This run uses the IHP SG13G2 PDK with a modified .lib file. The gates' delay, capacitance and power values were changed, so the results differ from those of the original IHP SG13G2. The other PDK files (.lef, .gds, wire RC) are unchanged.

File: config.mk
export PLATFORM = ihp-sg13g2
export DESIGN_NAME = fht_frame_ctrl_flat
export DESIGN_NICKNAME = d
export VERILOG_FILES = /design/src/rtl/fht_pkg.sv /design/src/rtl/fht_frame_ctrl_if.sv /design/src/rtl/fht_wr_addr_gen.sv /design/src/rtl/fht_frame_ctrl.sv /design/src/flat_wrapper.sv
export SDC_FILE = /design/constraint.sdc
export NUM_CORES = 1
export LEC_CHECK = 0
export BUFFER_PORTS_ARGS = -buffer_cell sg13g2_buf_2
export CORE_MARGIN = 25
export CORE_UTILIZATION = 61
export CTS_BUF_LIST = sg13g2_buf_2 sg13g2_buf_4 sg13g2_buf_8
export DETAILED_ROUTE_END_ITERATION = 7
export GPL_TIMING_DRIVEN = 0
export LIB_FILES = /design/modified/sg13g2_stdcell_typ_1p20V_25C.lib
export MAX_ROUTING_LAYER = Metal4
export PLACE_DENSITY = 0.88
export SYNTH_ARGS = -nofsm -noshare
export SYNTH_HDL_FRONTEND = slang
export SYNTH_SLANG_ARGS = --single-unit
File: constraint.sdc
create_clock -name clk -period 4 [get_ports clk]
set_input_delay 0.8 -clock clk [delete_from_list [all_inputs] [get_ports clk]]
set_output_delay 0.8 -clock clk [all_outputs]
set_load 0.05 [all_outputs]
File: src/rtl/fht_pkg.sv
// fht_pkg: shared frame-sequencer types, default widths and bank-order helper.
package fht_pkg;
   localparam int DEF_A_BIT = 7;
   localparam int DEF_D_BIT = 16;
   localparam int BANK_SIZE = 2 ** DEF_A_BIT;
   typedef enum logic [2:0] {
      IDLE  = 3'd0,
      LOAD  = 3'd1,
      START = 3'd2,
      RUN   = 3'd3,
      DONE  = 3'd4,
      ERROR = 3'd5
   } fht_frame_state_t;
   // Bit-reversed bank index as a one-hot write enable: bank order 0, 2, 1, 3.
   function automatic logic [3:0] bank_bitrev(input logic [1:0] b);
      return 4'b0001 << {b[0], b[1]};
   endfunction
endpackage

File: src/rtl/fht_frame_ctrl_if.sv
// fht_frame_ctrl_if: host, ADC and FHT-side signals of the frame sequencer.
interface fht_frame_ctrl_if
   import fht_pkg::*;
#(
   parameter int A_BIT = DEF_A_BIT,
   parameter int D_BIT = DEF_D_BIT
);
   logic arm, adc_valid, rdy, rel;
   logic [D_BIT-2:0] adc_data, data;
   logic [A_BIT-1:0] addr_wr;
   logic [3:0] we;
   logic start, busy, frame_rdy, ovf, err;
   fht_frame_state_t state;
   modport master (
      input  arm, adc_valid, adc_data, rdy, rel,
      output data, addr_wr, we, start, busy, frame_rdy, ovf, err, state
   );
   modport slave (
      output arm, adc_valid, adc_data, rdy, rel,
      input  data, addr_wr, we, start, busy, frame_rdy, ovf, err, state
   );
endinterface

File: src/rtl/fht_wr_addr_gen.sv
// fht_wr_addr_gen: bank/address counters, bit-reversed write enables, last-sample flag.
module fht_wr_addr_gen
   import fht_pkg::*;
#(
   parameter int A_BIT = DEF_A_BIT,
   parameter int D_BIT = DEF_D_BIT
) (
   input  logic             clk,
   input  logic             rst,
   input  logic             clr,
   input  logic             en,
   input  logic [D_BIT-2:0] sample,
   output logic [D_BIT-2:0] data,
   output logic [A_BIT-1:0] addr,
   output logic [3:0]       we,
   output logic             last
);
   logic [A_BIT-1:0] cnt_addr;
   logic [1:0]       cnt_bank;
   always_ff @(posedge clk) begin
      if (rst) begin
         cnt_addr <= '0;
         cnt_bank <= '0;
         data     <= '0;
         addr     <= '0;
         we       <= '0;
         last     <= 1'b0;
      end else begin
         if (clr) {cnt_bank, cnt_addr} <= '0;
         else if (en) {cnt_bank, cnt_addr} <= {cnt_bank, cnt_addr} + 1'b1;
         if (en) begin
            data <= sample;
            addr <= cnt_addr;
         end
         we   <= en ? bank_bitrev(cnt_bank) : 4'b0000;
         // Pulses together with the final write enable of the frame.
         last <= en && (&{cnt_bank, cnt_addr});
      end
   end
endmodule

File: src/rtl/fht_frame_ctrl.sv
// fht_frame_ctrl: captures an ADC frame into the FHT banks, starts the FHT and tracks completion.
module fht_frame_ctrl
   import fht_pkg::*;
#(
   parameter int A_BIT       = DEF_A_BIT,
   parameter int D_BIT       = DEF_D_BIT,
   parameter int GUARD_CYC   = 2,
   parameter int TIMEOUT_CYC = 65535,
   parameter bit AUTO_REARM  = 1'b0
) (
   input logic              clk,
   input logic              rst,
   fht_frame_ctrl_if.master bus
);
   localparam int TW = $clog2(TIMEOUT_CYC + 1);
   localparam int GW = $clog2(GUARD_CYC + 2);
   fht_frame_state_t state, state_n;
   logic [GW-1:0] guard;
   logic [TW-1:0] tmo;
   logic last, wr_en, arm_go, busy, ovf, err;
   assign wr_en  = bus.adc_valid && state == LOAD && !last;
   assign arm_go = state_n == LOAD && state != LOAD;
   fht_wr_addr_gen #(.A_BIT(A_BIT), .D_BIT(D_BIT)) u_wr (
      .clk    (clk),
      .rst    (rst),
      .clr    (state != LOAD),
      .en     (wr_en),
      .sample (bus.adc_data),
      .data   (bus.data),
      .addr   (bus.addr_wr),
      .we     (bus.we),
      .last   (last)
   );
   always_comb begin
      state_n = state;
      unique case (state)
         IDLE:    state_n = bus.arm ? LOAD : IDLE;
         LOAD:    state_n = last ? START : LOAD;
         START:   state_n = RUN;
         // A ready after the guard beats a coincident timeout.
         RUN:     state_n = (bus.rdy && guard == '0) ? DONE :
                            (tmo == TW'(TIMEOUT_CYC - 1)) ? ERROR : RUN;
         DONE:    state_n = !bus.rel ? DONE : (AUTO_REARM || bus.arm) ? LOAD : IDLE;
         ERROR:   state_n = bus.arm ? LOAD : ERROR;
         default: state_n = IDLE;
      endcase
   end
   always_ff @(posedge clk) begin
      if (rst) begin
         state <= IDLE;
         guard <= '0;
         tmo   <= '0;
         busy  <= 1'b0;
         ovf   <= 1'b0;
         err   <= 1'b0;
      end else begin
         state <= state_n;
         busy  <= state_n != IDLE;
         if (state == START) guard <= GW'(GUARD_CYC);
         else if (guard != '0) guard <= guard - 1'b1;
         tmo   <= (state == RUN) ? tmo + 1'b1 : '0;
         ovf   <= (bus.adc_valid && state != LOAD) ? 1'b1 : arm_go ? 1'b0 : ovf;
         err   <= (state_n == ERROR) ? 1'b1 : arm_go ? 1'b0 : err;
      end
   end
   assign bus.start     = state == START;
   assign bus.frame_rdy = state == DONE;
   assign bus.busy      = busy;
   assign bus.ovf       = ovf;
   assign bus.err       = err;
   assign bus.state     = state;
endmodule
File: src/flat_wrapper.sv
// flat-port wrapper written by rule: the top's interface ports become plain ports
module fht_frame_ctrl_flat import fht_pkg::*;
#(
   parameter int A_BIT       = DEF_A_BIT,
   parameter int D_BIT       = DEF_D_BIT,
   parameter int GUARD_CYC   = 2,
   parameter int TIMEOUT_CYC = 65535,
   parameter bit AUTO_REARM  = 1'b0
)
  (clk, rst, bus_arm, bus_adc_valid, bus_adc_data, bus_rdy, bus_rel, bus_data, bus_addr_wr, bus_we, bus_start, bus_busy, bus_frame_rdy, bus_ovf, bus_err, bus_state);
  fht_frame_ctrl_if #(.A_BIT(A_BIT), .D_BIT(D_BIT)) bus_i ();
  input logic clk;
  input logic rst;
  input wire logic [$bits(bus_i.arm)-1:0] bus_arm;
  input wire logic [$bits(bus_i.adc_valid)-1:0] bus_adc_valid;
  input wire logic [$bits(bus_i.adc_data)-1:0] bus_adc_data;
  input wire logic [$bits(bus_i.rdy)-1:0] bus_rdy;
  input wire logic [$bits(bus_i.rel)-1:0] bus_rel;
  output wire logic [$bits(bus_i.data)-1:0] bus_data;
  output wire logic [$bits(bus_i.addr_wr)-1:0] bus_addr_wr;
  output wire logic [$bits(bus_i.we)-1:0] bus_we;
  output wire logic [$bits(bus_i.start)-1:0] bus_start;
  output wire logic [$bits(bus_i.busy)-1:0] bus_busy;
  output wire logic [$bits(bus_i.frame_rdy)-1:0] bus_frame_rdy;
  output wire logic [$bits(bus_i.ovf)-1:0] bus_ovf;
  output wire logic [$bits(bus_i.err)-1:0] bus_err;
  output wire logic [$bits(bus_i.state)-1:0] bus_state;
  assign bus_i.arm = bus_arm;
  assign bus_i.adc_valid = bus_adc_valid;
  assign bus_i.adc_data = bus_adc_data;
  assign bus_i.rdy = bus_rdy;
  assign bus_i.rel = bus_rel;
  assign bus_data = bus_i.data;
  assign bus_addr_wr = bus_i.addr_wr;
  assign bus_we = bus_i.we;
  assign bus_start = bus_i.start;
  assign bus_busy = bus_i.busy;
  assign bus_frame_rdy = bus_i.frame_rdy;
  assign bus_ovf = bus_i.ovf;
  assign bus_err = bus_i.err;
  assign bus_state = bus_i.state;
  fht_frame_ctrl #(.A_BIT(A_BIT), .D_BIT(D_BIT), .GUARD_CYC(GUARD_CYC), .TIMEOUT_CYC(TIMEOUT_CYC), .AUTO_REARM(AUTO_REARM)) u_core (.clk(clk), .rst(rst), .bus(bus_i));
endmodule
File: ihp-sg13g2_excerpts/config.mk
# From ihp-sg13g2/config.mk (excerpt)
# A value set with ?= is a default, which the design's own settings replace.
export DONT_USE_CELLS += \
sg13g2_lgcp_1 \
sg13g2_sighold \
sg13g2_slgcp_1 \
sg13g2_dfrbp_2
export IO_PLACER_V ?= Metal2
export IO_PLACER_H ?= Metal3
export CORE_MARGIN ?= 17.5
export PLACE_DENSITY ?= 0.65
export MIN_ROUTING_LAYER    ?= Metal2
export MAX_ROUTING_LAYER    ?= Metal5
File: ihp-sg13g2_excerpts/tech.lef
# From ihp-sg13g2/lef/sg13g2_tech.lef (excerpt)
LAYER Metal2
  TYPE ROUTING ;
  DIRECTION VERTICAL ;
  PITCH 0.48 ;
  WIDTH 0.20 ;
END Metal2
LAYER Metal3
  TYPE ROUTING ;
  DIRECTION HORIZONTAL ;
  PITCH 0.42 ;
  WIDTH 0.20 ;
END Metal3
LAYER Metal4
  TYPE ROUTING ;
  DIRECTION VERTICAL ;
  PITCH 0.48 ;
  WIDTH 0.20 ;
END Metal4
LAYER Metal5
  TYPE ROUTING ;
  DIRECTION HORIZONTAL ;
  PITCH 0.42 ;
  WIDTH 0.20 ;
END Metal5
# From ihp-sg13g2/lef/sg13g2_stdcell.lef (excerpt)
SITE CoreSite
  CLASS CORE ;
  SIZE 0.48 BY 3.78 ;
END CoreSite
File: ihp-sg13g2_excerpts/setRC.tcl
# From ihp-sg13g2/setRC.tcl (excerpt)
# kohm/um and pF/um, for estimates until the routed wires are extracted.
set_layer_rc -layer Metal2 -resistance 2.53519E-03 -capacitance 1.69121E-04
set_layer_rc -layer Metal3 -resistance 1.54329E-03 -capacitance 1.82832E-04
set_layer_rc -layer Metal4 -resistance 6.31424E-04 -capacitance 1.66454E-04
set_layer_rc -layer Metal5 -resistance 6.84051E-04 -capacitance 8.57431E-05
set_wire_rc -signal -resistance 2.07259E-03 -capacitance 1.73072E-04
set_wire_rc -clock -resistance 2.48603E-03 -capacitance 1.44812E-04
File: ihp-sg13g2_excerpts/modified/cells.lib
/* modified .lib: these are not the original PDK's values */
/* Excerpt of the modified library that the flow read. Cells: for some kinds of gate, the type with
   the most instances after synthesis of run 1. It also covers part of the worst setup path after
   synthesis of run 1. Some of that path's arcs have their delay table, with only the index points
   near the path's slews and loads. The other tables are samples, cut to their first index points.
   Other cells, attributes and tables are omitted. */
/* /design/modified/sg13g2_stdcell_typ_1p20V_25C.lib (modified) */
library (sg13g2_stdcell_typ_1p20V_25C) {
  delay_model : table_lookup;
  capacitive_load_unit (1,pf);
  leakage_power_unit : "1pW";
  time_unit : "1ns";
  voltage_unit : "1V";
  nom_voltage : 1.2;
  power_lut_template (POWER_7x7ds1) {
    variable_1 : input_transition_time;
    variable_2 : total_output_net_capacitance;
  }
  lu_table_template (TIMING_DELAY_7x7ds1) {
    variable_1 : input_net_transition;
    variable_2 : total_output_net_capacitance;
  }
  power_lut_template (passive_POWER_7x1ds1) {
    variable_1 : input_transition_time;
  }
  cell (sg13g2_a21oi_1) {
    area : 9.072;
    cell_leakage_power : 218.651;
    pin (Y) {
      direction : "output";
      function : "!((A1*A2)+B1)";
      timing () {
        related_pin : "A1";
        timing_sense : negative_unate;
        timing_type : combinational;
        cell_rise (TIMING_DELAY_7x7ds1) {
          index_1 ("0.0186, 0.0966, 0.174");
          index_2 ("0.001, 0.0234, 0.039");
          values ( \
            "0.0605142, 0.230527, 0.346669", \
            "0.0937157, 0.272399, 0.389089", \
            "0.11189, 0.307603, 0.425777" \
          );
        }
      }
    }
    pin (A1) {
      direction : "input";
      capacitance : 0.0036167;
      rise_capacitance : 0.0035831;
      fall_capacitance : 0.0036503;
    }
    pin (A2) {
      direction : "input";
      capacitance : 0.00365939;
      rise_capacitance : 0.00371498;
      fall_capacitance : 0.00360379;
    }
    pin (B1) {
      direction : "input";
      capacitance : 0.00345395;
      rise_capacitance : 0.00353856;
      fall_capacitance : 0.00336935;
    }
  }
  cell (sg13g2_and2_1) {
    area : 9.072;
    cell_leakage_power : 261.459;
    pin (X) {
      direction : "output";
      function : "(A*B)";
      timing () {
        related_pin : "A";
        timing_sense : positive_unate;
        timing_type : combinational;
        cell_rise (TIMING_DELAY_7x7ds1) {
          index_1 ("0.0186, 0.0966, 0.174");
          index_2 ("0.001, 0.0234, 0.039");
          values ( \
            "0.0696124, 0.141836, 0.187724", \
            "0.103412, 0.176657, 0.222466", \
            "0.125592, 0.199705, 0.24575" \
          );
        }
      }
    }
    pin (A) {
      direction : "input";
      capacitance : 0.00358501;
      rise_capacitance : 0.00358756;
      fall_capacitance : 0.00358244;
    }
    pin (B) {
      direction : "input";
      capacitance : 0.00357593;
      rise_capacitance : 0.00365119;
      fall_capacitance : 0.00350066;
    }
  }
  cell (sg13g2_buf_1) {
    area : 7.2576;
    cell_leakage_power : 143.412;
    pin (X) {
      direction : "output";
      function : "A";
      timing () {
        related_pin : "A";
        timing_sense : positive_unate;
        timing_type : combinational;
        cell_rise (TIMING_DELAY_7x7ds1) {
          index_1 ("0.3294, 0.6408");
          index_2 ("0.0234, 0.039");
          values ( \
            "0.297975, 0.361893", \
            "0.366042, 0.429412" \
          );
        }
      }
    }
    pin (A) {
      direction : "input";
      capacitance : 0.00217285;
      rise_capacitance : 0.00220102;
      fall_capacitance : 0.00214469;
    }
  }
  cell (sg13g2_dfrbpq_1) {
    area : 48.9888;
    cell_leakage_power : 689.197;
    pin (Q) {
      direction : "output";
      function : "IQ";
      timing () {
        related_pin : "CLK";
        timing_sense : non_unate;
        timing_type : rising_edge;
        cell_rise (TIMING_DELAY_7x7ds1) {
          index_1 ("0.0186, 0.0966");
          index_2 ("0.039, 0.0648, 0.108, 0.18");
          values ( \
            "0.35228, 0.447867, 0.606858, 0.871763", \
            "0.403168, 0.498279, 0.657375, 0.922449" \
          );
        }
      }
    }
    pin (CLK) {
      direction : "input";
      capacitance : 0.00310204;
      rise_capacitance : 0.00332567;
      fall_capacitance : 0.00284114;
      internal_power () {
        rise_power (passive_POWER_7x1ds1) {
          index_1 ("0.0186, 0.0966");
          values ( \
            "0.0190005, 0.0183361" \
          );
        }
      }
    }
    pin (D) {
      direction : "input";
      capacitance : 0.00158997;
      rise_capacitance : 0.00157867;
      fall_capacitance : 0.00160129;
    }
    pin (RESET_B) {
      direction : "input";
      capacitance : 0.00569706;
      rise_capacitance : 0.00570818;
      fall_capacitance : 0.00568779;
    }
    ff (IQ,IQN) {
      clear : "RESET_B'";
      clocked_on : "CLK";
      next_state : "D";
    }
  }
  cell (sg13g2_inv_1) {
    area : 5.4432;
    cell_leakage_power : 87.5744;
    pin (Y) {
      direction : "output";
      function : "!(A)";
      timing () {
        related_pin : "A";
        timing_sense : negative_unate;
        timing_type : combinational;
        cell_fall (TIMING_DELAY_7x7ds1) {
          index_1 ("0.174, 0.3294");
          index_2 ("0.001, 0.0234");
          values ( \
            "0.0826672, 0.249108", \
            "0.104908, 0.332658" \
          );
        }
      }
    }
    pin (A) {
      direction : "input";
      capacitance : 0.0031542;
      rise_capacitance : 0.00321112;
      fall_capacitance : 0.00309728;
    }
  }
  cell (sg13g2_mux2_1) {
    area : 18.144;
    cell_leakage_power : 290.68;
    pin (X) {
      direction : "output";
      function : "(!S*A0)+(S*A1)";
      timing () {
        related_pin : "A0";
        timing_sense : positive_unate;
        timing_type : combinational;
        cell_rise (TIMING_DELAY_7x7ds1) {
          index_1 ("0.0186, 0.0966");
          index_2 ("0.001, 0.0234, 0.039");
          values ( \
            "0.0964255, 0.182619, 0.236797", \
            "0.13977, 0.226369, 0.280665" \
          );
        }
      }
    }
    pin (A0) {
      direction : "input";
      capacitance : 0.00275274;
      rise_capacitance : 0.00279478;
      fall_capacitance : 0.0027107;
    }
    pin (A1) {
      direction : "input";
      capacitance : 0.00285576;
      rise_capacitance : 0.00289763;
      fall_capacitance : 0.0028139;
    }
    pin (S) {
      direction : "input";
      capacitance : 0.00499981;
      rise_capacitance : 0.00504562;
      fall_capacitance : 0.00495399;
    }
  }
  cell (sg13g2_nand2_1) {
    area : 7.2576;
    cell_leakage_power : 156.804;
    pin (Y) {
      direction : "output";
      function : "!(A*B)";
      timing () {
        related_pin : "A";
        timing_sense : negative_unate;
        timing_type : combinational;
        cell_rise (TIMING_DELAY_7x7ds1) {
          index_1 ("0.0186, 0.0966, 0.174");
          index_2 ("0.001, 0.0234, 0.039");
          values ( \
            "0.0281703, 0.107707, 0.161319", \
            "0.0541949, 0.160596, 0.216121", \
            "0.0671823, 0.202502, 0.264658" \
          );
        }
      }
      internal_power () {
        related_pin : "B";
        rise_power (POWER_7x7ds1) {
          index_1 ("0.0186, 0.0966, 0.174");
          index_2 ("0.001, 0.0234");
          values ( \
            "0.00339513, 0.00365192", \
            "0.00312961, 0.00341498", \
            "0.0033321, 0.00330765" \
          );
        }
      }
    }
    pin (A) {
      direction : "input";
      capacitance : 0.00389601;
      rise_capacitance : 0.00395231;
      fall_capacitance : 0.0038397;
    }
    pin (B) {
      direction : "input";
      capacitance : 0.00402046;
      rise_capacitance : 0.00417964;
      fall_capacitance : 0.00386127;
    }
  }
  cell (sg13g2_nor2_1) {
    area : 7.2576;
    cell_leakage_power : 125.214;
    pin (Y) {
      direction : "output";
      function : "!(A+B)";
      internal_power () {
        related_pin : "B";
        rise_power (POWER_7x7ds1) {
          index_1 ("0.0186, 0.0966");
          index_2 ("0.001, 0.0234");
          values ( \
            "0.00395054, 0.00468944", \
            "0.003803, 0.00424148" \
          );
        }
      }
    }
    pin (A) {
      direction : "input";
      capacitance : 0.0035576;
      rise_capacitance : 0.00352425;
      fall_capacitance : 0.00359094;
    }
    pin (B) {
      direction : "input";
      capacitance : 0.0034153;
      rise_capacitance : 0.00350154;
      fall_capacitance : 0.00332905;
    }
  }
  cell (sg13g2_nor3_1) {
    area : 9.072;
    pin (Y) {
      direction : "output";
      function : "!(A+B+C)";
      timing () {
        related_pin : "C";
        timing_sense : negative_unate;
        timing_type : combinational;
        cell_rise (TIMING_DELAY_7x7ds1) {
          index_1 ("0.0966, 0.174, 0.3294");
          index_2 ("0.0234, 0.039, 0.0648");
          values ( \
            "0.413714, 0.612582, 0.940541", \
            "0.457688, 0.656102, 0.984386", \
            "0.544418, 0.749228, 1.07773" \
          );
        }
      }
    }
    pin (A) {
      direction : "input";
      capacitance : 0.00352285;
      rise_capacitance : 0.00347505;
      fall_capacitance : 0.00357063;
    }
    pin (B) {
      direction : "input";
      capacitance : 0.00353604;
      rise_capacitance : 0.0035248;
      fall_capacitance : 0.0035473;
    }
    pin (C) {
      direction : "input";
      capacitance : 0.00339155;
      rise_capacitance : 0.00348213;
      fall_capacitance : 0.00330097;
    }
  }
  cell (sg13g2_o21ai_1) {
    area : 9.072;
    cell_leakage_power : 170.964;
    pin (Y) {
      direction : "output";
      function : "!((A1+A2)*B1)";
      timing () {
        related_pin : "A1";
        timing_sense : negative_unate;
        timing_type : combinational;
        cell_rise (TIMING_DELAY_7x7ds1) {
          index_1 ("0.0186, 0.0966, 0.174");
          index_2 ("0.001, 0.0234, 0.039");
          values ( \
            "0.0935781, 0.313078, 0.463378", \
            "0.133488, 0.358445, 0.509141", \
            "0.159438, 0.397271, 0.548519" \
          );
        }
      }
    }
    pin (A1) {
      direction : "input";
      capacitance : 0.00370871;
      rise_capacitance : 0.0038106;
      fall_capacitance : 0.00360681;
    }
    pin (A2) {
      direction : "input";
      capacitance : 0.00367466;
      rise_capacitance : 0.00388029;
      fall_capacitance : 0.00346903;
    }
    pin (B1) {
      direction : "input";
      capacitance : 0.00353059;
      rise_capacitance : 0.00362958;
      fall_capacitance : 0.0034316;
    }
  }
  cell (sg13g2_or2_1) {
    area : 9.072;
    cell_leakage_power : 212.556;
    pin (X) {
      direction : "output";
      function : "(A+B)";
      timing () {
        related_pin : "A";
        timing_sense : positive_unate;
        timing_type : combinational;
        cell_rise (TIMING_DELAY_7x7ds1) {
          index_1 ("0.0186, 0.0966, 0.174");
          index_2 ("0.001, 0.0234, 0.039");
          values ( \
            "0.0665127, 0.144362, 0.195613", \
            "0.110366, 0.188833, 0.240147", \
            "0.138646, 0.21814, 0.269405" \
          );
        }
      }
    }
    pin (A) {
      direction : "input";
      capacitance : 0.00293781;
      rise_capacitance : 0.00292657;
      fall_capacitance : 0.00294905;
    }
    pin (B) {
      direction : "input";
      capacitance : 0.00273357;
      rise_capacitance : 0.00279526;
      fall_capacitance : 0.00267187;
    }
  }
  cell (sg13g2_tiehi) {
    area : 7.2576;
    cell_leakage_power : 102.777;
    pin (L_HI) {
      direction : "output";
      function : "1";
    }
  }
  cell (sg13g2_xor2_1) {
    area : 14.5152;
    cell_leakage_power : 275.377;
    pin (X) {
      direction : "output";
      function : "(A^B)";
      timing () {
        related_pin : "A";
        timing_sense : non_unate;
        timing_type : combinational;
        cell_rise (TIMING_DELAY_7x7ds1) {
          index_1 ("0.0186, 0.0966, 0.174");
          index_2 ("0.001, 0.0234, 0.039");
          values ( \
            "0.0863275, 0.28028, 0.413119", \
            "0.128389, 0.328937, 0.462208", \
            "0.15413, 0.369896, 0.504282" \
          );
        }
      }
    }
    pin (A) {
      direction : "input";
      capacitance : 0.00540055;
      rise_capacitance : 0.00546483;
      fall_capacitance : 0.00533627;
    }
    pin (B) {
      direction : "input";
      capacitance : 0.00482747;
      rise_capacitance : 0.00490376;
      fall_capacitance : 0.00475118;
    }
  }
}
(results with the modified .lib)
# Cells and area after synthesis of run 1, for the excerpt's cell types
[synth_cells_by_type]
columns = ["cell", "n", "area_um2"]
rows = [
  ["dfrbpq_1", 60, 2939.3],
  ["nand2_1", 52, 377.4],
  ["nor2_1", 37, 268.5],
  ["a21oi_1", 29, 263.1],
  ["xor2_1", 15, 217.7],
  ["buf_1", 9, 65.3],
  ["inv_1", 8, 43.5],
  ["and2_1", 5, 45.4],
  ["nor3_1", 5, 45.4],
  ["o21ai_1", 3, 27.2],
  ["mux2_1", 2, 36.3],
  ["or2_1", 2, 18.1],
  ["tiehi", 1, 7.3],
  ["types not in the excerpt (20)", 58, 807.4],
  ["total", 286, 5161.9],
]

# Worst setup path after synthesis of run 1, arc by arc
# OpenSTA, ideal clock, no wires.
[synth_path_start]
path_kind = "reg-to-output"
launch_clock_arrival_ns = 0.0000
[synth_arcs]
columns = ["cell", "pins", "edge_in_out", "input_transition_ns", "fanout", "load_pF", "arc_delay_ns"]
rows = [
  ["dfrbpq_1", "CLK to Q", "rise to rise", 0.0000, 5, 0.0649, 0.4360],
  ["buf_1", "A to X", "rise to rise", 0.3581, 10, 0.0350, 0.3517],
  ["inv_1", "A to Y", "rise to fall", 0.2239, 2, 0.0064, 0.1345],
  ["nor3_1", "C to Y", "fall to rise", 0.0990, 3, 0.0570, 0.8423],
]
[synth_capture]
arrival_ns = 1.7646
required_ns = 3.2000
slack_ns = 1.4354

(results with the modified .lib)
==> results of run 1 <==
## logic make-up after synthesis
group,after synthesis,synth area share [%]
simple gates,136,22.64
flops,60,56.94
other cells,1,0.1406
xor+xnor,24,6.749
mux,2,0.7030
buf+inv,23,5.097
compound gates,40,7.732
## power by group through the flow
stage | Sequential, mW | Clock (mW) | Combinational, mW
finish | 1.41 | 0.606 | 0.0807
global route | 1.41 | 0.641 | 0.0867
CTS | 1.41 | 0.610 | 0.0795
detailed placement | 1.43 | 0 | 0.0789
global placement | 1.43 | 0 | 0.0745
floorplan | 1.45 | 0 | 0.0357
## worst max-delay path by stage
| stage | slack (ns) | depth (start not counted) | end |
|---|---|---|---|
| 6_report | 1.10 | 5 | bus_start |
| 5_1_grt | 0.90 | 5 | bus_start |
| 4_1_cts | 1.09 | 5 | bus_start |
| 3_5_place_dp | 1.21 | 7 | u_core.u_wr.addr[5] |
| 3_3_place_gp | 1.52 | 6 | u_core.u_wr.cnt_addr[3] |
| 2_1_floorplan | 1.44 | 3 | bus_start |
## tightest hold or removal path, stage by stage (launching register included)
cell      delay [ns]
dfrbpq_1        0.25
nand2_1         0.05
a21oi_1         0.07
## placed cells by master (no fill, tap or decap), drive strengths merged, types with 6 or more instances in the layout
master  synthesis  routed
buf            15      98
nor3            6       6
tiehi           1      60
xnor2           9       9
dfrbpq         60      60
xor2           15      15
nor4            6       6
nor2           37      37
nand4           8       8
nand2b          6       6
a21oi          29      29
inv             8      12
nand2          52      52
## area by class of cell
type	instances	area, um2	share of cell area [%]
timing repair buffer	66	575.2	8.742
buffer	15	219.5	3.337
clock inverter	4	21.77	0.3309
multi-input combinational	202	1952	29.67
inverter	8	43.55	0.6619
tie	60	435.5	6.619
clock buffer	17	391.9	5.957
sequential	60	2939	44.68
## sequential cells by signal (all words and copies together), names as in the netlist
name and flops:
u_core.guard 2, u_core.bus.err 1, u_core.bus.state 3, u_core.u_wr.cnt_bank 2, u_core.u_wr.addr 7, u_core.tmo 16
u_core.u_wr.data 15, u_core.bus.busy 1, u_core.u_wr.last 1, u_core.u_wr.we 4, u_core.bus.ovf 1, u_core.u_wr.cnt_addr 7
## routing by layer
layer	vias up	track usage (%)	share of wire, %
Metal2	1024	19.13	58
Metal1	1242	-	-
Metal5	-	-	0
Metal3	35	10.17	40
Metal4	0	0.1162	1.5
## metrics by stage
| step | hold slack (ns) | setup slack, ns | power (mW) | area [um2] |
|---|---|---|---|---|
| final | 0.4194 | 1.097 | 2.097 | 6579 |
| after global placement | 0.3931 | 1.525 | 1.507 | 6071 |
| after global routing | 0.4564 | 0.8967 | 2.137 | 6579 |
| after detailed placement | 0.4045 | 1.213 | 1.512 | 6165 |
| after floorplan | 0.3726 | 1.435 | 1.483 | 5590 |
| after CTS | 0.4249 | 1.086 | 2.100 | 6579 |
==> flow_metrics.env, run 1 <==
export IMPL_synth_commonest_cells="dfrbpq_1, nand2_1, nor2_1, a21oi_1, xor2_1"
export IMPL_yosysTopAreaCell="dfrbpq_1"
export IMPL_min_path_type="flop to flop"
export IMPL_powerDensity_nw_per_um2=318.7
export IMPL_fill_cells=295
export IMPL_metal2_length_mm=5.718
export IMPL_reg2reg_from="u_core.bus.state[2]"
export IMPL_gp_congestion=0.6674
export IMPL_dr_wl_metal4_um=145
export IMPL_synth_top_area_share_pct=56.94
export IMPL_start_kind="flop"
export IMPL_worstPathArrival_ns=2.10
export IMPL_utilization_pct=82.97
export IMPL_htree_levels=4
export IMPL_crit_start="u_core.bus.state[1]"
export IMPL_critPathRequiredTime_ns=3.20
export IMPL_hold_path_depth=2
export IMPL_synth_top_cells_by_area="dfrbpq_1, nand2_1, nor2_1"
export IMPL_wl_metal3_mm=3.930
export IMPL_skew_ns=0.004004
export IMPL_power_leakage_nw=201.0
export IMPL_r2r_slack_ns=1.37
export IMPL_die_x_um=142.0
export IMPL_hold_buffers=0
export IMPL_root_buffer="buf_4"
export IMPL_core_area_um2=7929
export IMPL_cts_buffers=17
export IMPL_period_minus_slack_ns=2.903
export IMPL_core_rowCount=23
export IMPL_critPathKind="flop to output port"
export IMPL_min_from="u_core.u_wr.addr[3]"
export IMPL_switching_share_pct=10.88
export IMPL_vias=2301
export IMPL_ios=55
export IMPL_ys_flop_type="dfrbpq_1"
export IMPL_grt_pass1_wl_mm=15.54
export IMPL_min_to="u_core.u_wr.addr[3]"
export IMPL_cp_top_family="buffers and inverters"
export IMPL_synth_area_um2=5162
export IMPL_wirelength_mm=9.794
export IMPL_yosysMostFrequentCell="dfrbpq_1"
export IMPL_p_comb_share_pct=3.9
export IMPL_globalRouteTotalUtil_pct=9.841
export IMPL_grt_max_degree=17
export IMPL_drt_iter0_drc=122
export IMPL_power_share_clock_pct=28.9
export IMPL_max_freq_mhz=344.4
export IMPL_globalRoute_totalOverflow=0
export IMPL_end_kind="output port"
export IMPL_stdcell_count=432
export IMPL_yosys_warnings=1
export IMPL_ys_seq_area_share_pct=56.94
export IMPL_drc=0
export IMPL_setup_viol=0
export IMPL_power_switching_uw=228.1
export IMPL_max_cap_violations=0
export IMPL_regToRegEndpoint="u_core.u_wr.addr[2]"
export IMPL_internal_power_mw=1.868
export IMPL_antenna_found_initial=0
export IMPL_start_util_pct=65.10
export IMPL_drv_fanout=1
export IMPL_cpMostUsedCell="buf_1"
export IMPL_nWellTaps=0
export IMPL_fin_nets=451
export IMPL_cpPeakStageDelay_ns=0.35
export IMPL_cts_clk_slew_worst_paths_ns=0.05
export IMPL_fin_setup_tns_ns=0
export IMPL_critPathBufInv=4
export IMPL_n_antenna_cell=0
export IMPL_maxSlewViolCount=0
export IMPL_cts_resized=0
export IMPL_syn_inst=286
export IMPL_vias_per_cell=5.326
export IMPL_ant_nets=0
export IMPL_dieArea_um2=20160
export IMPL_synth_seq_cells=60
export IMPL_hold_viol=0
export IMPL_drive_above_1_share_pct=18.75
export IMPL_cts_setup_buffers=0
export IMPL_worstMarginPinSlew_ns=0.7751
export IMPL_die_h_um=142.0
export IMPL_port_buffer_count=53
export IMPL_crit_slowest_cell="buf_2"
export IMPL_grt_pass1_vias=2415
export IMPL_violations="fanout limit"
export IMPL_status="complete, but fails checks"
export IMPL_finalCritPeriodShare_pct=72.58
export IMPL_area_growth_pct=27.45
export IMPL_insertion_delay_ns=0.51
export IMPL_reg2reg_depth=8
export IMPL_place_inst=411
export IMPL_path_cells="buf_1 > buf_1 > inv_1 > nor3_1 > buf_2"
export IMPL_critPathMaxFanout=8
export IMPL_cts_tree="built"
export IMPL_drt_pass1_iter_count=4
export IMPL_syn_avg_cell_area_um2=18.05
export IMPL_wl_per_cell_um=22.67
export IMPL_dp_hpwl_mm=7.516
export IMPL_peakVddDrop_mv=3.900
export IMPL_clockBufferDepth=2
export IMPL_rsz0062_at_grt="no"
export IMPL_seq_power_share_pct=67.3
export IMPL_yosysUniqueCellTypes=33
export IMPL_maxSlewHeadroom_pct=69.09
export IMPL_clkSinkCount=60
Note: power is estimated with default switching activity, not from simulation.
==> inputs of run 2 (changes only) <==
Settings changed: CORE_UTILIZATION 61 to 51, PLACE_DENSITY 0.88 to 0.79.
Clock period 4 ns to 2.6 ns, I/O delays scaled along.
(results with the modified .lib)
==> run 2 against run 1 <==
The run still ends with fanout limit unresolved. Register-to-register slack lost 1.1 ns. Setup slack worse by 0.90 ns. Non-clock buffer count increased by 2. Die area up 13%. Final cell count grew 0.46%. Sequential share of layout area shrank 0.26 points. Clock power grew 53%. Core utilization down 16 points. Combinational power is 54% higher. Sequential power grew 54%.
==> flow_metrics.env, run 2 (synthesis results as in run 1) <==
export IMPL_status="complete, but fails checks"
export IMPL_violations="fanout limit"
export IMPL_maxSlewViolCount=0
export IMPL_hold_viol=0
export IMPL_dieArea_um2=22680
export IMPL_regToRegEndpoint="u_core.u_wr.data[8]"
export IMPL_insertion_delay_ns=0.50
export IMPL_drc=0
export IMPL_metal2_length_mm=5.504
export IMPL_wl_per_cell_um=21.71
export IMPL_top_register="u_core.tmo"
export IMPL_maxSlewHeadroom_pct=82.46
export IMPL_antenna_found_initial=0
export IMPL_vias=2235
export IMPL_globalRouteTotalUtil_pct=8.340
export IMPL_cts_buffers=17
export IMPL_n_antenna_cell=0
export IMPL_gp_congestion=0.6116
export IMPL_drv_fanout=1
export IMPL_globalRoute_totalOverflow=0
export IMPL_layout_common_cells="dfrbpq_1, tiehi, buf_2"
export IMPL_vias_per_cell=5.150
export IMPL_dp_hpwl_mm=7.492
export IMPL_dr_wl_metal4_um=133
export IMPL_ant_nets=0
export IMPL_critPathRequiredTime_ns=2.08
export IMPL_grt_max_degree=17
export IMPL_core_rowCount=26
export IMPL_root_buffer="buf_4"
export IMPL_grt_pass1_wl_mm=14.92
export IMPL_hold_buffers=0
export IMPL_die_h_um=150.6
export IMPL_start_util_pct=52.61
export IMPL_skew_ns=0.003886
export IMPL_ios=55
export IMPL_worstMarginPinSlew_ns=0.4397
export IMPL_r2r_slack_ns=0.23
export IMPL_max_cap_violations=0
export IMPL_critPathCapture="bus_start"
export IMPL_wirelength_mm=9.424
export IMPL_min_path_type="input pin to flop"
export IMPL_reg_top3="u_core.tmo x16, u_core.u_wr.data x15"
export IMPL_power_leakage_nw=391.3
export IMPL_fill_cells=481
export IMPL_drt_iter0_drc=114
export IMPL_setup_viol=0
export IMPL_area_growth_pct=28.19
export IMPL_die_x_um=150.6
export IMPL_worstPathArrival_ns=1.88
export IMPL_max_freq_mhz=416.0
export IMPL_htree_levels=4
export IMPL_rsz0062_at_grt="no"
export IMPL_finalPower_mw=3.219
export IMPL_port_buffer_count=53
export IMPL_powerDensity_nw_per_um2=486.4
export IMPL_fin_nets=453
export IMPL_finalCritPeriodShare_pct=92.46
export IMPL_crit_start="u_core.bus.state[1]"
export IMPL_period_minus_slack_ns=2.404
export IMPL_cts_clk_slew_worst_paths_ns=0.05
export IMPL_reg2reg_from="u_core.bus.state[2]"
export IMPL_nWellTaps=0
export IMPL_largest_register_ff_count=16
export IMPL_core_area_um2=9812
export IMPL_utilization_pct=67.44
export IMPL_grt_pass1_vias=2415
export IMPL_drive_above_1_share_pct=20.28
export IMPL_start_kind="flop"
export IMPL_regArea_um2=2939
export IMPL_drt_pass1_iter_count=4
export IMPL_wl_metal3_mm=3.786
export IMPL_critPathKind="flop to output port"
export IMPL_end_kind="output port"
export IMPL_reg2reg_depth=10
export IMPL_cts_tree="built"
export IMPL_dr_max_layer_used="Metal4"
export IMPL_clockBufferDepth=2
export IMPL_critPathMaxFanout=8
export IMPL_clkSinkCount=60
export IMPL_fin_setup_tns_ns=0
export IMPL_peakVddDrop_mv=6.338
export IMPL_multiInputGateArea_um2=1960
==> run 2: final cells by class <==
type                            count  area share [%]
Buffer                             15           3.318
Clock buffer                       17           5.923
Clock inverter                      4          0.3290
Inverter                            8          0.6581
Multi-Input combinational cell    202           29.61
Sequential cell                    60           44.42
Tie cell                           60           6.581
Timing Repair Buffer               68           9.158
==> run 2: worst min-delay path by stage <==
stage	slack [ns]	depth (start not counted)	to	startpoint
finish	0.26	3	u_core.u_wr.data[2]	bus_adc_data[2]
global route	0.22	3	u_core.u_wr.data[7]	bus_adc_data[7]
CTS	0.24	3	u_core.u_wr.data[2]	bus_adc_data[2]
detailed placement	0.40	2	u_core.u_wr.data[2]	u_core.u_wr.data[2]
global placement	0.39	1	u_core.guard[0]	u_core.guard[0]
floorplan	0.37	1	u_core.guard[0]	u_core.guard[0]
==> run 2: metrics by stage <==
stage / std cells / hold WS, ns / cell area (um2) / setup slack (ns)
after floorplan: 345 / 0.3726 / 5590 / 0.3154
after global placement: 398 / 0.3942 / 6071 / 0.3667
after detailed placement: 411 / 0.4024 / 6165 / 0.004633
after CTS: 434 / 0.2369 / 6612 / 0.06639
after global routing: 434 / 0.2239 / 6617 / 0.007209
final: 434 / 0.2617 / 6617 / 0.1960
==> run 2: where the power goes <==
| group | switching, mW | internal [mW] |
|---|---|---|
| combinational | 0.0745 | 0.0494 |
| clock | 0.265 | 0.659 |
| sequential | 0.00489 | 2.16 |
| total | 0.345 | 2.87 |
==> run 2: critical path: stages (launching register included) <==
cell and delay [ns]:
dfrbpq_1 0.32, buf_1 0.20, buf_2 0.23, inv_1 0.14, nor3_2 0.21, buf_4 0.29
==> run 2: what timing repair did <==
item / CTS / global route
pin swaps: 1 / 0
gates cloned: 0 / 0
endpoints found under the setup margin: 16 / 17
resized for setup: 3 / 3
setup buffers: 2 / 0
==> run 2: routing by layer <==
layer	vias up	track usage, %
Metal5	-	-
Metal4	0	0
Metal3	22	8.938
Metal2	972	15.90
Metal1	1241	-
==> inputs of run 3 (changes only) <==
Settings changed: CORE_UTILIZATION 51 to 45, PLACE_DENSITY 0.79 to 0.71.
(results with the modified .lib)
==> run 3 against run 2 <==
The flow still finishes with violations (fanout limit). Clock skew increased by 0.0013 ns. Non-clock buffer count did not move. Die area rose by 8.8%. Sequential power barely moved. Global-route usage is 0.54 points lower. Final cell count stayed put. Critical path depth unchanged. Maximum frequency fell by 0.71%. Largest cell class unchanged.
==> flow_metrics.env, run 3 (synthesis results as in run 1) <==
export IMPL_top_register="u_core.tmo"
export IMPL_die_h_um=157.1
export IMPL_hold_ws_ns=0.2587
export IMPL_root_buffer="buf_4"
export IMPL_worstMarginPinSlew_ns=0.4056
export IMPL_p_comb_share_pct=3.9
export IMPL_reg2reg_from="u_core.bus.state[2]"
export IMPL_clockBufferDepth=2
export IMPL_reg_top3="u_core.tmo x16, u_core.u_wr.data x15"
export IMPL_min_path_type="input pin to flop"
export IMPL_cpPeakStageDelay_ns=0.33
export IMPL_ios=55
export IMPL_core_rowCount=27
export IMPL_layout_common_cells="dfrbpq_1, tiehi, buf_2"
export IMPL_crit_slowest_cell="dfrbpq_1"
export IMPL_seq_power_share_pct=67.2
export IMPL_cts_tree="built"
export IMPL_cts_clk_slew_worst_paths_ns=0.06
export IMPL_max_cap_violations=0
export IMPL_grt_pass1_vias=2343
export IMPL_n_antenna_cell=0
export IMPL_rsz0062_at_grt="no"
export IMPL_cts_buffers=17
export IMPL_hold_buffers=0
export IMPL_critPathBufInv=4
export IMPL_area_growth_pct=28.51
export IMPL_largest_register_ff_count=16
export IMPL_power_share_clock_pct=28.9
export IMPL_port_buffer_count=53
export IMPL_worstPathArrival_ns=1.90
export IMPL_core_area_um2=10880
export IMPL_htree_levels=4
export IMPL_maxSlewViolCount=0
export IMPL_peakVddDrop_mv=7.476
export IMPL_crit_start="u_core.bus.state[1]"
export IMPL_grt_pass1_wl_mm=15.00
export IMPL_fin_nets=453
export IMPL_dieArea_um2=24680
export IMPL_dp_hpwl_mm=7.390
export IMPL_insertion_delay_ns=0.51
export IMPL_end_kind="output port"
export IMPL_hold_viol=0
export IMPL_setup_viol=0
export IMPL_max_freq_mhz=413.0
export IMPL_clkSinkCount=60
export IMPL_gp_congestion=0.6639
export IMPL_critPathKind="flop to output port"
export IMPL_violations="fanout limit"
export IMPL_die_x_um=157.1
export IMPL_period_minus_slack_ns=2.421
export IMPL_drt_pass1_iter_count=4
export IMPL_drt_iter0_drc=94
export IMPL_skew_ns=0.005209
export IMPL_ant_nets=0
export IMPL_internal_power_mw=2.875
export IMPL_critPathMaxFanout=8
export IMPL_start_kind="flop"
export IMPL_maxSlewHeadroom_pct=83.82
export IMPL_cp_top_family="buffers and inverters"
export IMPL_status="complete, but fails checks"
export IMPL_start_util_pct=47.46
export IMPL_r2r_slack_ns=0.26
export IMPL_critPathRequiredTime_ns=2.08
export IMPL_drive_above_1_share_pct=20.51
export IMPL_finalPower_mw=3.226
export IMPL_nWellTaps=0
export IMPL_wl_per_cell_um=21.82
export IMPL_power_leakage_nw=493.2
export IMPL_powerDensity_nw_per_um2=486.4
export IMPL_globalRouteTotalUtil_pct=7.797
export IMPL_finalCritPeriodShare_pct=93.13
export IMPL_vias_per_cell=5.214
export IMPL_antenna_found_initial=0
export IMPL_wirelength_mm=9.468
export IMPL_min_from="bus_adc_data[5]"
export IMPL_grt_max_degree=17
export IMPL_vias=2263
export IMPL_switching_share_pct=10.89
export IMPL_globalRoute_totalOverflow=0
export IMPL_drv_fanout=1
export IMPL_path_cells="buf_1 > buf_2 > inv_1 > nor3_2 > buf_4"
export IMPL_drc=0
export IMPL_power_switching_uw=351.3
## run 3: changes by cell type in the layout (fill, tap and decap cells not counted)
cell,change
nor4_1,-1
buf_2,-1
nor4_2,+1
buf_4,+1
## run 3: stage by stage
step / worst slack, ns / instance area (um2) / utilization, % / setup TNS (ns) / cells
finish: 0.1787 / 6633 / 60.99 / 0 / 434
CTS: 0.02761 / 6612 / 60.79 / 0 / 434
global route: 0.01316 / 6633 / 60.99 / 0 / 434
floorplan: 0.3154 / 5590 / - / 0 / 345
detailed placement: -0.09020 / 6165 / 56.69 / -0.1296 / 411
global placement: 0.3029 / 6071 / 55.82 / 0 / 398
## run 3: layout make-up
| class | instances | area (um2) |
|---|---|---|
| Tie cell | 60 | 435.5 |
| Buffer | 15 | 219.5 |
| Fill cell | 593 | 4242 |
| Clock inverter | 4 | 21.77 |
| Sequential cell | 60 | 2939 |
| Timing Repair Buffer | 68 | 611.5 |
| Multi-Input combinational cell | 202 | 1970 |
| Inverter | 8 | 43.55 |
| Clock buffer | 17 | 391.9 |
## run 3: timing repair
| item | 4_1_cts | 5_1_grt |
|---|---|---|
| pin swaps | 1 | 0 |
| setup buffers | 2 | 0 |
| endpoints found under the setup margin | 9 | 17 |
| gates resized for setup | 4 | 5 |
## run 3: power groups by stage
stage / Sequential [mW] / Clock, mW / Combinational, mW
5_1_grt: 2.17 / 0.994 / 0.136
6_report: 2.17 / 0.932 / 0.125
2_1_floorplan: 2.23 / 0 / 0.0548
4_1_cts: 2.17 / 0.949 / 0.123
3_3_place_gp: 2.20 / 0 / 0.116
3_5_place_dp: 2.20 / 0 / 0.122
## run 3: worst register-to-register path, stage delays in order, from the launching register on
cell and delay, ns:
dfrbpq_1 0.29, buf_16 0.15, buf_2 0.18, nand2b_2 0.20, or4_2 0.28, buf_1 0.17, buf_2 0.23, buf_1 0.21
buf_4 0.21, nor4_1 0.20
## run 3: metal layers
metal / vias up / track usage, % / routed length (um)
Metal5: - / - / 0
Metal4: 0 / 0 / 100
Metal1: 1244 / - / -
Metal3: 33 / 8.524 / 4077
Metal2: 986 / 14.65 / 5290
## run 3: final timing paths
path / end / cells after the start
setup / recovery: bus_start / 5
hold / removal: u_core.u_wr.data[5] / 3
setup reg to reg: u_core.u_wr.we[2] / 9
hold reg to reg: u_core.u_wr.data[4] / 2
